[src/rtl/glb_stream_arb_pkg.sv]
// Shared widths, channel count and per-channel FSM state for the two-channel
// memory-to-stream arbiter.
package glb_stream_pkg;
  localparam int DATA_W_DEF     = 16;
  localparam int ADDR_W_DEF     = 10;
  localparam int FIFO_DEPTH_DEF = 4;
  localparam int NCH            = 2;

  typedef enum logic [1:0] {
    ST_IDLE,
    ST_RUN,
    ST_DRAIN,
    ST_DONE
  } ch_state_e;
endpackage

[src/rtl/glb_stream_arb_if.sv]
// Shared-memory read port plus both output streams; master is the arbiter side.
interface glb_stream_arb_if
  import glb_stream_pkg::*;
#(
  parameter int DATA_W = DATA_W_DEF,
  parameter int ADDR_W = ADDR_W_DEF
);
  logic              mem_rd_en;
  logic [ADDR_W-1:0] mem_rd_addr;
  logic [DATA_W-1:0] mem_rd_data;
  logic [DATA_W-1:0] data_0, data_1;
  logic              valid_0, valid_1;
  logic              ready_0, ready_1;

  modport master (
    output mem_rd_en, mem_rd_addr, data_0, data_1, valid_0, valid_1,
    input  mem_rd_data, ready_0, ready_1
  );
  modport slave (
    input  mem_rd_en, mem_rd_addr, data_0, data_1, valid_0, valid_1,
    output mem_rd_data, ready_0, ready_1
  );
endinterface

[src/rtl/glb_stream_arb_fifo.sv]
// Small synchronous FIFO with occupancy count; head reads as zero when empty.
module glb_stream_fifo #(
  parameter int DATA_W = 16,
  parameter int DEPTH  = 4
) (
  input  logic                         clk,
  input  logic                         rst_n,
  input  logic                         push_i,
  input  logic [DATA_W-1:0]            din_i,
  input  logic                         pop_i,
  output logic [DATA_W-1:0]            dout_o,
  output logic                         empty_o,
  output logic [$clog2(DEPTH+1)-1:0]   count_o
);
  localparam int PW = (DEPTH > 1) ? $clog2(DEPTH) : 1;
  localparam int CW = $clog2(DEPTH + 1);

  logic [DATA_W-1:0] mem_q [DEPTH];
  logic [PW-1:0]     wr_q, rd_q;
  logic [CW-1:0]     cnt_q;
  logic              do_push, do_pop;

  function automatic logic [PW-1:0] nxt(input logic [PW-1:0] p);
    return (p == PW'(DEPTH - 1)) ? '0 : p + PW'(1);
  endfunction

  assign do_pop  = pop_i && (cnt_q != '0);
  assign do_push = push_i && (cnt_q != CW'(DEPTH));

  always_ff @(posedge clk or negedge rst_n) begin
    if (!rst_n) begin
      wr_q  <= '0;
      rd_q  <= '0;
      cnt_q <= '0;
    end else begin
      if (do_push) wr_q <= nxt(wr_q);
      if (do_pop)  rd_q <= nxt(rd_q);
      cnt_q <= cnt_q + CW'(do_push) - CW'(do_pop);
    end
  end

  // Storage needs no reset: the head is masked while the FIFO is empty.
  always_ff @(posedge clk) begin
    if (do_push) mem_q[wr_q] <= din_i;
  end

  assign empty_o = (cnt_q == '0);
  assign dout_o  = empty_o ? '0 : mem_q[rd_q];
  assign count_o = cnt_q;
endmodule

[src/rtl/glb_stream_arb.sv]
// Two DMA-style channels share one single-port memory through a round-robin
// arbiter; each channel streams its words in order through a local FIFO.
module glb_stream_arb
  import glb_stream_pkg::*;
#(
  parameter int DATA_W     = DATA_W_DEF,
  parameter int ADDR_W     = ADDR_W_DEF,
  parameter int FIFO_DEPTH = FIFO_DEPTH_DEF
) (
  input  logic              clk,
  input  logic              rst_n,
  input  logic              flush,
  input  logic              cfg_en_0,
  input  logic              cfg_en_1,
  input  logic [ADDR_W-1:0] cfg_base_0,
  input  logic [ADDR_W-1:0] cfg_base_1,
  input  logic [ADDR_W:0]   cfg_len_0,
  input  logic [ADDR_W:0]   cfg_len_1,
  output logic              done_0,
  output logic              done_1,
  glb_stream_arb_if.master  bus
);
  localparam int CW = $clog2(FIFO_DEPTH + 1);

  ch_state_e state_q [NCH];
  ch_state_e state_d [NCH];

  logic [NCH-1:0][ADDR_W-1:0] cfg_base, base_q, base_d;
  logic [NCH-1:0][ADDR_W:0]   cfg_len, len_q, len_d, iss_q, iss_d;
  logic [NCH-1:0][CW-1:0]     cnt;
  logic [NCH-1:0][DATA_W-1:0] dout;
  logic [NCH-1:0]             cfg_en, ready, elig, gnt, push, pop, empty;
  logic                       gnt_id, prio_q, prio_d, rd_vld_q, rd_id_q;

  assign cfg_en   = {cfg_en_1, cfg_en_0};
  assign cfg_base = {cfg_base_1, cfg_base_0};
  assign cfg_len  = {cfg_len_1, cfg_len_0};
  assign ready    = {bus.ready_1, bus.ready_0};

  // push doubles as the in-flight flag: the returning word lands this cycle.
  always_comb begin
    for (int c = 0; c < NCH; c++)
      elig[c] = (state_q[c] == ST_RUN) &&
                ((int'(cnt[c]) + int'(push[c])) < FIFO_DEPTH);
  end

  always_comb begin
    gnt = '0;
    if (elig[prio_q])       gnt[prio_q]  = 1'b1;
    else if (elig[~prio_q]) gnt[~prio_q] = 1'b1;
  end

  assign gnt_id          = gnt[1];
  assign prio_d          = (|gnt) ? ~gnt_id : prio_q;
  assign bus.mem_rd_en   = |gnt;
  assign bus.mem_rd_addr = (|gnt) ? base_q[gnt_id] + iss_q[gnt_id][ADDR_W-1:0] : '0;

  always_comb begin
    for (int c = 0; c < NCH; c++) begin
      state_d[c] = state_q[c];
      base_d[c]  = base_q[c];
      len_d[c]   = len_q[c];
      iss_d[c]   = iss_q[c];
      case (state_q[c])
        ST_IDLE, ST_DONE: begin
          if (flush && cfg_en[c]) begin
            base_d[c]  = cfg_base[c];
            len_d[c]   = cfg_len[c];
            iss_d[c]   = '0;
            state_d[c] = (cfg_len[c] != '0) ? ST_RUN : ST_DONE;
          end
        end
        ST_RUN: begin
          if (gnt[c]) begin
            iss_d[c] = iss_q[c] + (ADDR_W+1)'(1);
            if (iss_d[c] == len_q[c]) state_d[c] = ST_DRAIN;
          end
        end
        ST_DRAIN: begin
          if (empty[c] && !push[c]) state_d[c] = ST_DONE;
        end
        default: state_d[c] = ST_IDLE;
      endcase
    end
  end

  always_ff @(posedge clk or negedge rst_n) begin
    if (!rst_n) begin
      for (int c = 0; c < NCH; c++) state_q[c] <= ST_IDLE;
      base_q   <= '0;
      len_q    <= '0;
      iss_q    <= '0;
      prio_q   <= 1'b0;
      rd_vld_q <= 1'b0;
      rd_id_q  <= 1'b0;
    end else begin
      for (int c = 0; c < NCH; c++) state_q[c] <= state_d[c];
      base_q   <= base_d;
      len_q    <= len_d;
      iss_q    <= iss_d;
      prio_q   <= prio_d;
      rd_vld_q <= |gnt;
      rd_id_q  <= gnt_id;
    end
  end

  for (genvar g = 0; g < NCH; g++) begin : g_ch
    assign push[g] = rd_vld_q && (rd_id_q == 1'(g));
    assign pop[g]  = ~empty[g] & ready[g];
    glb_stream_fifo #(.DATA_W(DATA_W), .DEPTH(FIFO_DEPTH)) u_fifo (
      .clk     (clk),
      .rst_n   (rst_n),
      .push_i  (push[g]),
      .din_i   (bus.mem_rd_data),
      .pop_i   (pop[g]),
      .dout_o  (dout[g]),
      .empty_o (empty[g]),
      .count_o (cnt[g])
    );
  end

  assign bus.data_0  = dout[0];
  assign bus.data_1  = dout[1];
  assign bus.valid_0 = ~empty[0];
  assign bus.valid_1 = ~empty[1];
  assign done_0      = (state_q[0] == ST_DONE);
  assign done_1      = (state_q[1] == ST_DONE);
endmodule
[src/flat_wrapper.sv]
// flat-port wrapper written by rule: the top's interface ports become plain ports
module glb_stream_arb_flat import glb_stream_pkg::*;
#(
  parameter int DATA_W     = DATA_W_DEF,
  parameter int ADDR_W     = ADDR_W_DEF,
  parameter int FIFO_DEPTH = FIFO_DEPTH_DEF
)
  (clk, rst_n, flush, cfg_en_0, cfg_en_1, cfg_base_0, cfg_base_1, cfg_len_0, cfg_len_1, done_0, done_1, bus_mem_rd_en, bus_mem_rd_addr, bus_data_0, bus_data_1, bus_valid_0, bus_valid_1, bus_mem_rd_data, bus_ready_0, bus_ready_1);
  glb_stream_arb_if #(.DATA_W(DATA_W), .ADDR_W(ADDR_W)) bus_i ();
  input  logic clk;
  input  logic rst_n;
  input  logic flush;
  input  logic cfg_en_0;
  input  logic cfg_en_1;
  input  logic [ADDR_W-1:0] cfg_base_0;
  input  logic [ADDR_W-1:0] cfg_base_1;
  input  logic [ADDR_W:0] cfg_len_0;
  input  logic [ADDR_W:0] cfg_len_1;
  output logic done_0;
  output logic done_1;
  output wire logic [$bits(bus_i.mem_rd_en)-1:0] bus_mem_rd_en;
  output wire logic [$bits(bus_i.mem_rd_addr)-1:0] bus_mem_rd_addr;
  output wire logic [$bits(bus_i.data_0)-1:0] bus_data_0;
  output wire logic [$bits(bus_i.data_1)-1:0] bus_data_1;
  output wire logic [$bits(bus_i.valid_0)-1:0] bus_valid_0;
  output wire logic [$bits(bus_i.valid_1)-1:0] bus_valid_1;
  input wire logic [$bits(bus_i.mem_rd_data)-1:0] bus_mem_rd_data;
  input wire logic [$bits(bus_i.ready_0)-1:0] bus_ready_0;
  input wire logic [$bits(bus_i.ready_1)-1:0] bus_ready_1;
  assign bus_mem_rd_en = bus_i.mem_rd_en;
  assign bus_mem_rd_addr = bus_i.mem_rd_addr;
  assign bus_data_0 = bus_i.data_0;
  assign bus_data_1 = bus_i.data_1;
  assign bus_valid_0 = bus_i.valid_0;
  assign bus_valid_1 = bus_i.valid_1;
  assign bus_i.mem_rd_data = bus_mem_rd_data;
  assign bus_i.ready_0 = bus_ready_0;
  assign bus_i.ready_1 = bus_ready_1;
  glb_stream_arb #(.DATA_W(DATA_W), .ADDR_W(ADDR_W), .FIFO_DEPTH(FIFO_DEPTH)) u_core (.clk(clk), .rst_n(rst_n), .flush(flush), .cfg_en_0(cfg_en_0), .cfg_en_1(cfg_en_1), .cfg_base_0(cfg_base_0), .cfg_base_1(cfg_base_1), .cfg_len_0(cfg_len_0), .cfg_len_1(cfg_len_1), .done_0(done_0), .done_1(done_1), .bus(bus_i));
endmodule
[config.mk]
export PLATFORM = ihp-sg13g2
export DESIGN_NAME = glb_stream_arb_flat
export DESIGN_NICKNAME = d
export VERILOG_FILES = /design/src/rtl/glb_stream_arb_pkg.sv /design/src/rtl/glb_stream_arb_if.sv /design/src/rtl/glb_stream_arb_fifo.sv /design/src/rtl/glb_stream_arb.sv /design/src/flat_wrapper.sv
export SDC_FILE = /design/constraint.sdc
export NUM_CORES = 1
export LEC_CHECK = 0
export BUFFER_PORTS_ARGS = -buffer_cell sg13g2_buf_2
export CORE_ASPECT_RATIO = 1.75
export CORE_MARGIN = 20
export CORE_UTILIZATION = 27
export DETAILED_ROUTE_END_ITERATION = 12
export MAX_ROUTING_LAYER = Metal4
export PLACE_DENSITY_LB_ADDON = 0.25
export SLEW_MARGIN = 25
export SYNTH_ARGS = -nofsm -noshare
export SYNTH_HDL_FRONTEND = slang
export SYNTH_SLANG_ARGS = --single-unit
[constraint.sdc]
create_clock -name clk -period 2.8 [get_ports clk]
set_clock_uncertainty 0.15 [all_clocks]
set_input_delay 0.84 -clock clk [delete_from_list [all_inputs] [get_ports clk]]
set_output_delay 0.84 -clock clk [all_outputs]
set_load 0.1 [all_outputs]
==> results.json, run 1 <==
{
  "status": "completed",
  "avgViaCountPerCell": 6.19,
  "cpMaxStageDelayCell": "mux2_2",
  "setup_viol_count_final": 0,
  "cts_buffers": 32,
  "yosys_warnings": 1,
  "synth-xor-area-share_pct": 3.65,
  "routedWlPerCell_microns": 34.6,
  "path_cells": "nor2b_2, nand3_1, buf_2, a21o_2, buf_8, mux2_1, o21ai_1, a221oi_1, mux2_2, buf_16",
  "cp_max_fo": 4,
  "drv_fanout": 0,
  "dpl.cell_count": 1255,
  "tightest_slew_ns": 0.583,
  "crit_family": "compound AO/OA/AOI/OAI gates",
  "rows": 96,
  "slew-limit-headroom_pct": 76.7,
  "gp_congestion": 0.616,
  "worst_setup_path_end_kind": "output pin",
  "grt_pass1_wl_microns": 66100,
  "clock.fmax_ghz": 0.363,
  "grt_usage_pct": 8.06,
  "rsz0062_at_grt": "yes",
  "drc": 0,
  "root_buffer": "buf_16",
  "ys_ff_latch": 213,
  "hold_buffers": 0,
  "yosys.area_share.simple_pct": 12.5,
  "period_needed_ns": 2.76,
  "ys_types": 35,
  "clock-sinks": 213,
  "hold_class": "flip-flop to flip-flop",
  "cp.required_ns": 1.81,
  "synth_mux_area_share_pct": 21.5,
  "coreArea_sq_mm": 0.0758,
  "stdcell_count": 1308,
  "min_path_cells": 1,
  "avgSynthCellArea_sq_um": 20.1,
  "initial_core_util_pct": 27.3,
  "slew_violations": 0,
  "drtIter0Drc": 319,
  "wl_metal3_microns": 18400,
  "hold_path_end": "u_core.g_ch[0].u_fifo.mem_q[3][15]$_DFFE_PP_",
  "worst-r2r-setup-slack_ns": 0.59,
  "startpoint_type": "flip-flop",
  "cp_slowest_stage_delay_ns": 0.24,
  "synth_compound_area_share_pct": 6.75,
  "netlist_instances": 1031,
  "utilization_pct": 32.2,
  "areaGrowthSynthToFinish_pct": 18.0,
  "die_w_microns": 249,
  "path_class": "flip-flop to output pin",
  "r2r_end": "u_core.state_q[1]$_DFFE_PN0P_",
  "critPathArrivalTime_ns": 1.77,
  "vias": 8100,
  "syn_area_sq_mm": 0.0207,
  "detail-route-antenna-nets": 0,
  "fill_cells": 4885,
  "hp-start": "u_core.g_ch[0].u_fifo.mem_q[3][15]$_DFFE_PP_",
  "first_pass_iters": 5,
  "wl_microns": 45200,
  "grt.overflow.total": 0,
  "ys.flop_type": "dfrbpq_1",
  "cts_tree": "built",
  "grt_antenna_before_repair": 0,
  "grt_max_degree": 9,
  "drive_above_1_share_pct": 14.5,
  "ys_seq_area_share_pct": 50.5,
  "wl_metal2_microns": 26100,
  "tap_cells": 0,
  "insertion_delay_ns": 0.26,
  "nNetsFinal": 1373,
  "diodes": 0,
  "maxCapViolations": 0,
  "dieArea_sq_mm": 0.101,
  "cts.path.max_buffers": 3,
  "crit_buf_inv": 3,
  "htreeDepth": 2,
  "io_pins": 112,
  "fin_crit_sh_pct": 98.5,
  "wl_metal4_microns": 707,
  "rr_worst_depth": 8,
  "synth_comb_area_leader": "multiplexers",
  "dp_hpwl_microns": 35000,
  "portBuffers": 111,
  "die_height_microns": 406,
  "worst_setup_hold_path_clk_slew_ns": 0.03,
  "grt_pass1_vias": 8397,
  "r2r_start": "u_core.iss_q[13]$_DFFE_PN0P_",
  "hold_violations": 0
}
cells in the mapped netlist (3+ instances only):
library cell / n / area [sq um]
a21o_1: 17 / 216
a21oi_1: 29 / 263
a221oi_1: 9 / 131
a22oi_1: 9 / 97.6
and2_1: 18 / 163
and3_1: 7 / 88.9
and4_1: 6 / 87.1
buf_1: 75 / 544
buf_2: 16 / 145
buf_4: 8 / 116
buf_8: 4 / 94.3
dfrbpq_1: 213 / 10400
inv_1: 26 / 142
mux2_1: 178 / 3230
mux4_1: 32 / 1220
nand2_1: 47 / 341
nand2b_1: 11 / 99.8
nand3_1: 36 / 327
nand3b_1: 9 / 114
nand4_1: 13 / 142
nor2_1: 52 / 377
nor2b_1: 44 / 399
nor3_1: 16 / 145
nor4_1: 9 / 98.0
o21ai_1: 76 / 689
or2_1: 9 / 81.6
or3_1: 3 / 38.1
xnor2_1: 38 / 552
xor2_1: 14 / 203
stage by stage:
step	cell area, sq um	hold slack, ns	TNS [ns]	worst slack [ns]
after CTS	24300	0.166	0	0.00181
final	24400	0.164	0	0.0428
after detailed placement	22600	0.157	0	0.170
after floorplan	21700	0.132	-0.157	-0.157
after global placement	22600	0.147	0	0.203
after global routing	24400	0.174	-0.369	-0.0918
state kept, by name, summed over array words and instances (netlist names):
signal                      flops
u_core.iss_q                   22
u_core.state_q                  4
u_core.g_ch.u_fifo.count_o      6
u_core.g_ch.u_fifo.rd_q         4
u_core.g_ch.u_fifo.wr_q         4
u_core.rd_vld_q                 1
u_core.g_ch.u_fifo.mem_q      128
u_core.rd_id_q                  1
u_core.len_q                   22
u_core.prio_q                   1
u_core.base_q                  20
worst max path at each step:
stage / depth (start not counted) / start / end
2_1_floorplan: 10 / u_core.state_q[0]$_DFFE_PN0P_ / bus_mem_rd_addr[0]
3_3_place_gp: 8 / u_core.rd_vld_q$_DFF_PN0_ / bus_mem_rd_addr[8]
3_5_place_dp: 8 / u_core.rd_vld_q$_DFF_PN0_ / bus_mem_rd_addr[8]
4_1_cts: 8 / u_core.base_q[0]$_DFFE_PN0P_ / bus_mem_rd_addr[8]
5_1_grt: 10 / u_core.rd_vld_q$_DFF_PN0_ / bus_mem_rd_addr[3]
6_report: 10 / u_core.rd_vld_q$_DFF_PN0_ / bus_mem_rd_addr[8]
logic make-up (layout without fill, tap and decap cells):
logic type             count (synthesis)  after routing
AND/OR/NAND/NOR                      286            286
flip-flops                           213            213
multiplexers                         210            210
AO/OA/AOI/OAI                        140            140
buffers and inverters                129            279
XOR/XNOR                              52             52
other                                  1            128
area by class of cell:
cell class / instances / area (sq um) / share of cell area (%)
flip-flops and latches: 213 / 10500 / 42.8
inverters: 26 / 143 / 0.587
repair buffers: 219 / 2120 / 8.67
multi-input cells: 688 / 9250 / 37.9
tie cells: 128 / 929 / 3.81
clock buffers: 34 / 1520 / 6.23
routing by layer:
layer | up-vias | part of all wire [%] | global-route usage (%)
Metal4 | 0 | 1.6 | 0.0427
Metal1 | 4247 | - | -
Metal3 | 120 | 41 | 8.31
Metal5 | - | 0 | -
Metal2 | 3733 | 58 | 15.8
cell usage in the layout (no fill, tap or decap), types with 16 or more instances in the layout:
cell / n
a21o_1: 16
a21oi_1: 28
and2_1: 18
buf_1: 90
buf_16: 39
buf_2: 114
dfrbpq_1: 203
inv_1: 25
mux2_1: 175
mux4_1: 32
nand2_1: 47
nand3_1: 36
nor2_1: 51
nor2b_1: 43
o21ai_1: 76
tiehi: 128
xnor2_1: 38
what timing repair did:
item / CTS / global route
gates resized for setup: 9 / 26
endpoints found under the setup margin: 8 / 10
gates cloned: 0 / 0
pin swaps: 7 / 11
setup buffers: 13 / 6
Power of run 1 is left out: the tool's default activity adds up to more than one toggle a clock period on the data nets, which glitch-free logic cannot reach.
==> run 2, diff against run 1 <==
CORE_ASPECT_RATIO = default   (was 1.75)
==> results.json, run 2 (same netlist as run 1, synthesis figures left out) <==
{
  "vias": 7916,
  "largest_register": "u_core.g_ch.u_fifo.mem_q",
  "nNetsFinal": 1372,
  "holdWs_ns": 0.160,
  "stdcell_count": 1307,
  "drc": 0,
  "layout_commonest_cell": "dfrbpq_1",
  "drive_above_1_share_pct": 14.4,
  "cp-startpoint": "u_core.rd_vld_q$_DFF_PN0_",
  "grt_max_degree": 9,
  "top_layer": "Metal4",
  "coreArea_sq_mm": 0.0752,
  "cts_buffers": 32,
  "cts_tree": "built",
  "dpl.cell_count": 1252,
  "diodes": 0,
  "worst_setup_path_end_kind": "output pin",
  "wl_metal4_microns": 492,
  "io_pins": 112,
  "die_w_microns": 317,
  "portBuffers": 111,
  "period_needed_ns": 2.83,
  "wl_metal3_microns": 18600,
  "grt_pass1_wl_microns": 62300,
  "startpoint_type": "flip-flop",
  "cts.path.max_buffers": 3,
  "slew_violations": 0,
  "insertion_delay_ns": 0.31,
  "slew-limit-headroom_pct": 77.2,
  "dp_hpwl_microns": 31800,
  "first_pass_iters": 4,
  "avgViaCountPerCell": 6.06,
  "tap_cells": 0,
  "critPathArrivalTime_ns": 1.84,
  "grt_usage_pct": 7.41,
  "hold_buffers": 0,
  "rows": 72,
  "status": "finished, violations left",
  "clock-sinks": 213,
  "grt_antenna_before_repair": 0,
  "initial_core_util_pct": 27.5,
  "hold_violations": 0,
  "routedWlPerCell_microns": 31.8,
  "htreeDepth": 2,
  "worst_setup_hold_path_clk_slew_ns": 0.03,
  "setup_ws_ns": -0.0252,
  "hp-start": "u_core.g_ch[1].u_fifo.wr_q[0]$_DFFE_PN0P_",
  "grt.overflow.total": 0,
  "grt_pass1_vias": 8517,
  "r2r_start": "u_core.iss_q[11]$_DFFE_PN0P_",
  "hold_class": "flip-flop to flip-flop",
  "tightest_slew_ns": 0.572,
  "largest_reg_flops": 128,
  "gp_congestion": 0.600,
  "drtIter0Drc": 305,
  "cp_max_fo": 6,
  "wl_metal2_microns": 22500,
  "path_class": "flip-flop to output pin",
  "cpMaxStageDelayCell": "mux2_2",
  "detail-route-antenna-nets": 0,
  "cp.required_ns": 1.81,
  "path_cells": "buf_2, nand4_1, nand3_1, a21o_2, buf_4, mux2_1, o21ai_1, a221oi_1, mux2_2, buf_16",
  "setup_tns_ns": -0.0252,
  "fin_crit_sh_pct": 101,
  "largestRegisters": "u_core.g_ch.u_fifo.mem_q (128), u_core.iss_q (22), u_core.len_q (22)",
  "setup_viol_count_final": 1,
  "wl_microns": 41600,
  "clock.fmax_ghz": 0.354,
  "drv_fanout": 0,
  "areaGrowthSynthToFinish_pct": 18.5,
  "root_buffer": "buf_8",
  "final_cell_mix": "dfrbpq_1, mux2_1, tiehi, buf_2, buf_1",
  "cp_slowest_stage_delay_ns": 0.24,
  "violations": "negative setup slack",
  "dieArea_sq_mm": 0.100,
  "die_height_microns": 317,
  "rsz0062_at_grt": "yes",
  "maxCapViolations": 0
}
[run 2: area by class of cell]
type / instances / area, sq um
Tie cell: 128 / 929
Fill cell: 4801 / 50700
Timing Repair Buffer: 218 / 2310
Multi-Input combinational cell: 688 / 9250
Sequential cell: 213 / 10400
Inverter: 26 / 154
Clock buffer: 34 / 1410
[run 2: critical path: cells and delay by family, from the launching register on]
family | cells | cell delay, ns
flip-flops | 1 | 0.18
AO/OA/AOI/OAI | 3 | 0.47
multiplexers | 2 | 0.40
buffers and inverters | 3 | 0.28
AND/OR/NAND/NOR | 2 | 0.18
[run 2: path summary, 6_finish.rpt]
path | slack [ns] | to | cells past startpoint
setup / recovery | -0.03 | bus_mem_rd_addr[8] | 10
hold / removal | 0.16 | u_core.g_ch[1].u_fifo.wr_q[0]$_DFFE_PN0P_ | 1
setup reg to reg | 0.65 | u_core.state_q[1]$_DFFE_PN0P_ | 8
hold reg to reg | 0.16 | u_core.g_ch[1].u_fifo.wr_q[0]$_DFFE_PN0P_ | 1
max in group asynchronous | 1.27 | u_core.len_q[21]$_DFFE_PN0P_ | 3
min in group asynchronous | 0.63 | u_core.len_q[6]$_DFFE_PN0P_ | 1
[run 2: through the flow]
| stage | util, % | setup WS, ns | cell area, sq um |
|---|---|---|---|
| 6_report | 32.6 | -0.0252 | 24500 |
| 5_1_grt | 32.6 | -0.210 | 24500 |
| 4_1_cts | 32.3 | -0.0559 | 24300 |
| 3_5_place_dp | 30.2 | 0.134 | 22700 |
| 3_3_place_gp | 30.2 | 0.192 | 22700 |
| 2_1_floorplan | - | -0.157 | 21700 |
[run 2: repair_timing]
item / CTS / global route
gates cloned: 0 / 0
pin swaps: 5 / 11
gates resized for setup: 17 / 18
setup buffers: 11 / 12
endpoints found under the setup margin: 9 / 9
[run 2: metal layers]
metal   vias to the layer above  track usage (%)
Metal5                        -                -
Metal4                        0                0
Metal3                       99             8.82
Metal2                     3570             13.1
Metal1                     4247                -
Power of run 2 is left out for the same reason.
==> run 3, diff against run 2 <==
ABC_AREA = 1   (was default)
RECOVER_POWER = 100   (was default)
clock period = 2.5 ns   (was 2.8 ns; I/O delays follow)
==> results.json, run 3 <==
{
  "slew-limit-headroom_pct": 81.3,
  "dp_hpwl_microns": 32400,
  "gp_congestion": 0.580,
  "synth_area_leader_cell": "dfrbpq_1",
  "cp_slowest_stage_delay_ns": 0.18,
  "crit_top_cell": "nand2_2",
  "ys_ff_latch": 213,
  "layout_commonest_cell": "o21ai_1",
  "synthTopCellsByArea": "dfrbpq_1, o21ai_1, nand2_1, a21oi_1, nand2b_1",
  "vias": 8927,
  "clock-sinks": 213,
  "yosysMostFrequentCell": "o21ai_1",
  "ys_types": 31,
  "synthTopCellsByCount": "o21ai_1, dfrbpq_1, nand2_1, inv_1",
  "critPathArrivalTime_ns": 2.26,
  "wl_metal3_microns": 18400,
  "fin_crit_sh_pct": 127,
  "nNetsFinal": 1714,
  "cts_tree": "built",
  "period_needed_ns": 3.16,
  "top_layer": "Metal4",
  "violations": "negative setup slack",
  "cts.path.max_buffers": 3,
  "grt_pass1_wl_microns": 63200,
  "cpMaxStageDelayCell": "dfrbpq_2",
  "drc": 0,
  "grt_max_degree": 9,
  "status": "finished, violations left",
  "tightest_slew_ns": 0.468,
  "grt_antenna_before_repair": 0,
  "synth_top_area_share_pct": 53.7,
  "clock.fmax_ghz": 0.316,
  "syn_area_sq_mm": 0.0194,
  "utilization_pct": 36.1,
  "root_buffer": "buf_8",
  "hold_buffers": 0,
  "grt_pass1_vias": 9402,
  "cts_buffers": 32,
  "maxCapViolations": 0,
  "drtIter0Drc": 279,
  "path_class": "flip-flop to output pin",
  "grt_usage_pct": 7.83,
  "first_pass_iters": 4,
  "netlist_instances": 1229,
  "largest_register": "u_core.g_ch.u_fifo.mem_q",
  "yosys.area_share.simple_pct": 18.5,
  "synth_mux_area_share_pct": 2.62,
  "setup_viol_count_final": 36,
  "worst_setup_path_end_kind": "output pin",
  "wl_metal2_microns": 22900,
  "htreeDepth": 2,
  "rows": 70,
  "startpoint_type": "flip-flop",
  "routedWlPerCell_microns": 25.4,
  "wl_microns": 41800,
  "largest_reg_flops": 128,
  "drv_fanout": 0,
  "synth_compound_area_share_pct": 14.3,
  "grt.overflow.total": 0,
  "hold_class": "flip-flop to flip-flop",
  "ys_seq_area_share_pct": 53.7,
  "ys.flop_type": "dfrbpq_1",
  "avgViaCountPerCell": 5.41,
  "portBuffers": 111,
  "areaGrowthSynthToFinish_pct": 31.7,
  "setup_ws_ns": -0.664,
  "worst_setup_hold_path_clk_slew_ns": 0.03,
  "drive_above_1_share_pct": 15.9,
  "insertion_delay_ns": 0.30,
  "io_pins": 112,
  "die_height_microns": 308,
  "final_cell_mix": "o21ai_1, dfrbpq_1, nand2_1, buf_1, tiehi",
  "hold_violations": 0,
  "cp.required_ns": 1.60,
  "initial_core_util_pct": 27.4,
  "dieArea_sq_mm": 0.0950,
  "cp_max_fo": 4,
  "slew_violations": 0,
  "rsz0062_at_grt": "yes",
  "tap_cells": 0,
  "detail-route-antenna-nets": 0,
  "diodes": 0,
  "coreArea_sq_mm": 0.0709,
  "die_w_microns": 308,
  "yosys_warnings": 1,
  "largestRegisters": "u_core.g_ch.u_fifo.mem_q (128), u_core.iss_q (22), u_core.len_q (22)",
  "synth_comb_area_leader": "simple AND/OR/NAND/NOR gates",
  "wl_metal4_microns": 475,
  "synth-xor-area-share_pct": 4.56,
  "avgSynthCellArea_sq_um": 15.8
}
-- run 3: cell types whose count changed after synthesis, moves of 19 or more --
cell      previous run  this run
a21oi_1             29        78
inv_1               26       118
mux2_1             178        28
mux4_1              32         0
nand2_1             47       204
nand2_2              0        19
nand2b_1            11        78
nor2_1              52        31
nor2b_1             44        12
o21ai_1             76       222
-- run 3: path summary, 6_finish.rpt --
| check | startpoint | endpoint | slack, ns | cells after the start |
|---|---|---|---|---|
| worst max-delay path | u_core.state_q[2]$_DFFE_PN0P_ | bus_mem_rd_addr[9] | -0.66 | 26 |
| worst min-delay path | u_core.g_ch[0].u_fifo.wr_q[0]$_DFFE_PN0P_ | u_core.g_ch[0].u_fifo.wr_q[0]$_DFFE_PN0P_ | 0.13 | 1 |
| worst max register to register | u_core.rd_vld_q$_DFF_PN0_ | u_core.g_ch[0].u_fifo.mem_q[0][8]$_DFFE_PP_ | -0.22 | 26 |
| worst min register to register | u_core.g_ch[0].u_fifo.wr_q[0]$_DFFE_PN0P_ | u_core.g_ch[0].u_fifo.wr_q[0]$_DFFE_PN0P_ | 0.13 | 1 |
| max in group asynchronous | rst_n | u_core.g_ch[0].u_fifo.count_o[1]$_DFF_PN0_ | 0.97 | 3 |
| min in group asynchronous | rst_n | u_core.base_q[9]$_DFFE_PN0P_ | 0.61 | 1 |
-- run 3: stage by stage --
stage	hold slack (ns)	setup slack, ns	cell area [sq um]	std cells	setup TNS [ns]
floorplan	0.110	-0.396	20400	1356	-2.11
global placement	0.123	-0.278	23500	1568	-0.841
detailed placement	0.125	-0.376	23500	1568	-1.25
CTS	0.136	-0.652	25200	1633	-4.42
global route	0.150	-0.926	25600	1649	-20.82
finish	0.131	-0.664	25600	1649	-6.88
-- run 3: cell type report --
class / count / area, sq um
fill: 4562 / 45300
sequential: 213 / 10400
multi-input combinational: 827 / 7960
timing repair buffer: 328 / 4170
clock buffer: 34 / 1410
tie: 128 / 929
inverter: 119 / 668
-- run 3: cell families (layout without fill, tap and decap cells) --
group,after synthesis,count (layout)
flops,213,213
simple gates,434,434
other cells,1,128
buf+inv,188,481
compound gates,304,304
xor+xnor,61,61
mux,28,28
-- run 3: timing repair --
item,4_1_cts,5_1_grt
pin swaps,6,15
resized for setup,12,66
gates cloned,0,0
setup endpoints to repair,15,29
setup buffers,33,34
-- run 3: worst max-delay path, delay by kind of cell (launching register included) --
family	cells	cell delay [ns]
DFF	1	0.18
and+or+nand+nor	22	1.37
AOI/OAI and AO/OA	1	0.14
buffers and inverters	3	0.22
-- run 3: per-layer routing --
layer   track usage, %  up-vias
Metal5               -        -
Metal4          0.0451        0
Metal3            9.38       75
Metal2            13.7     3958
Metal1               -     4894
Power of run 3 is left out for the same reason.
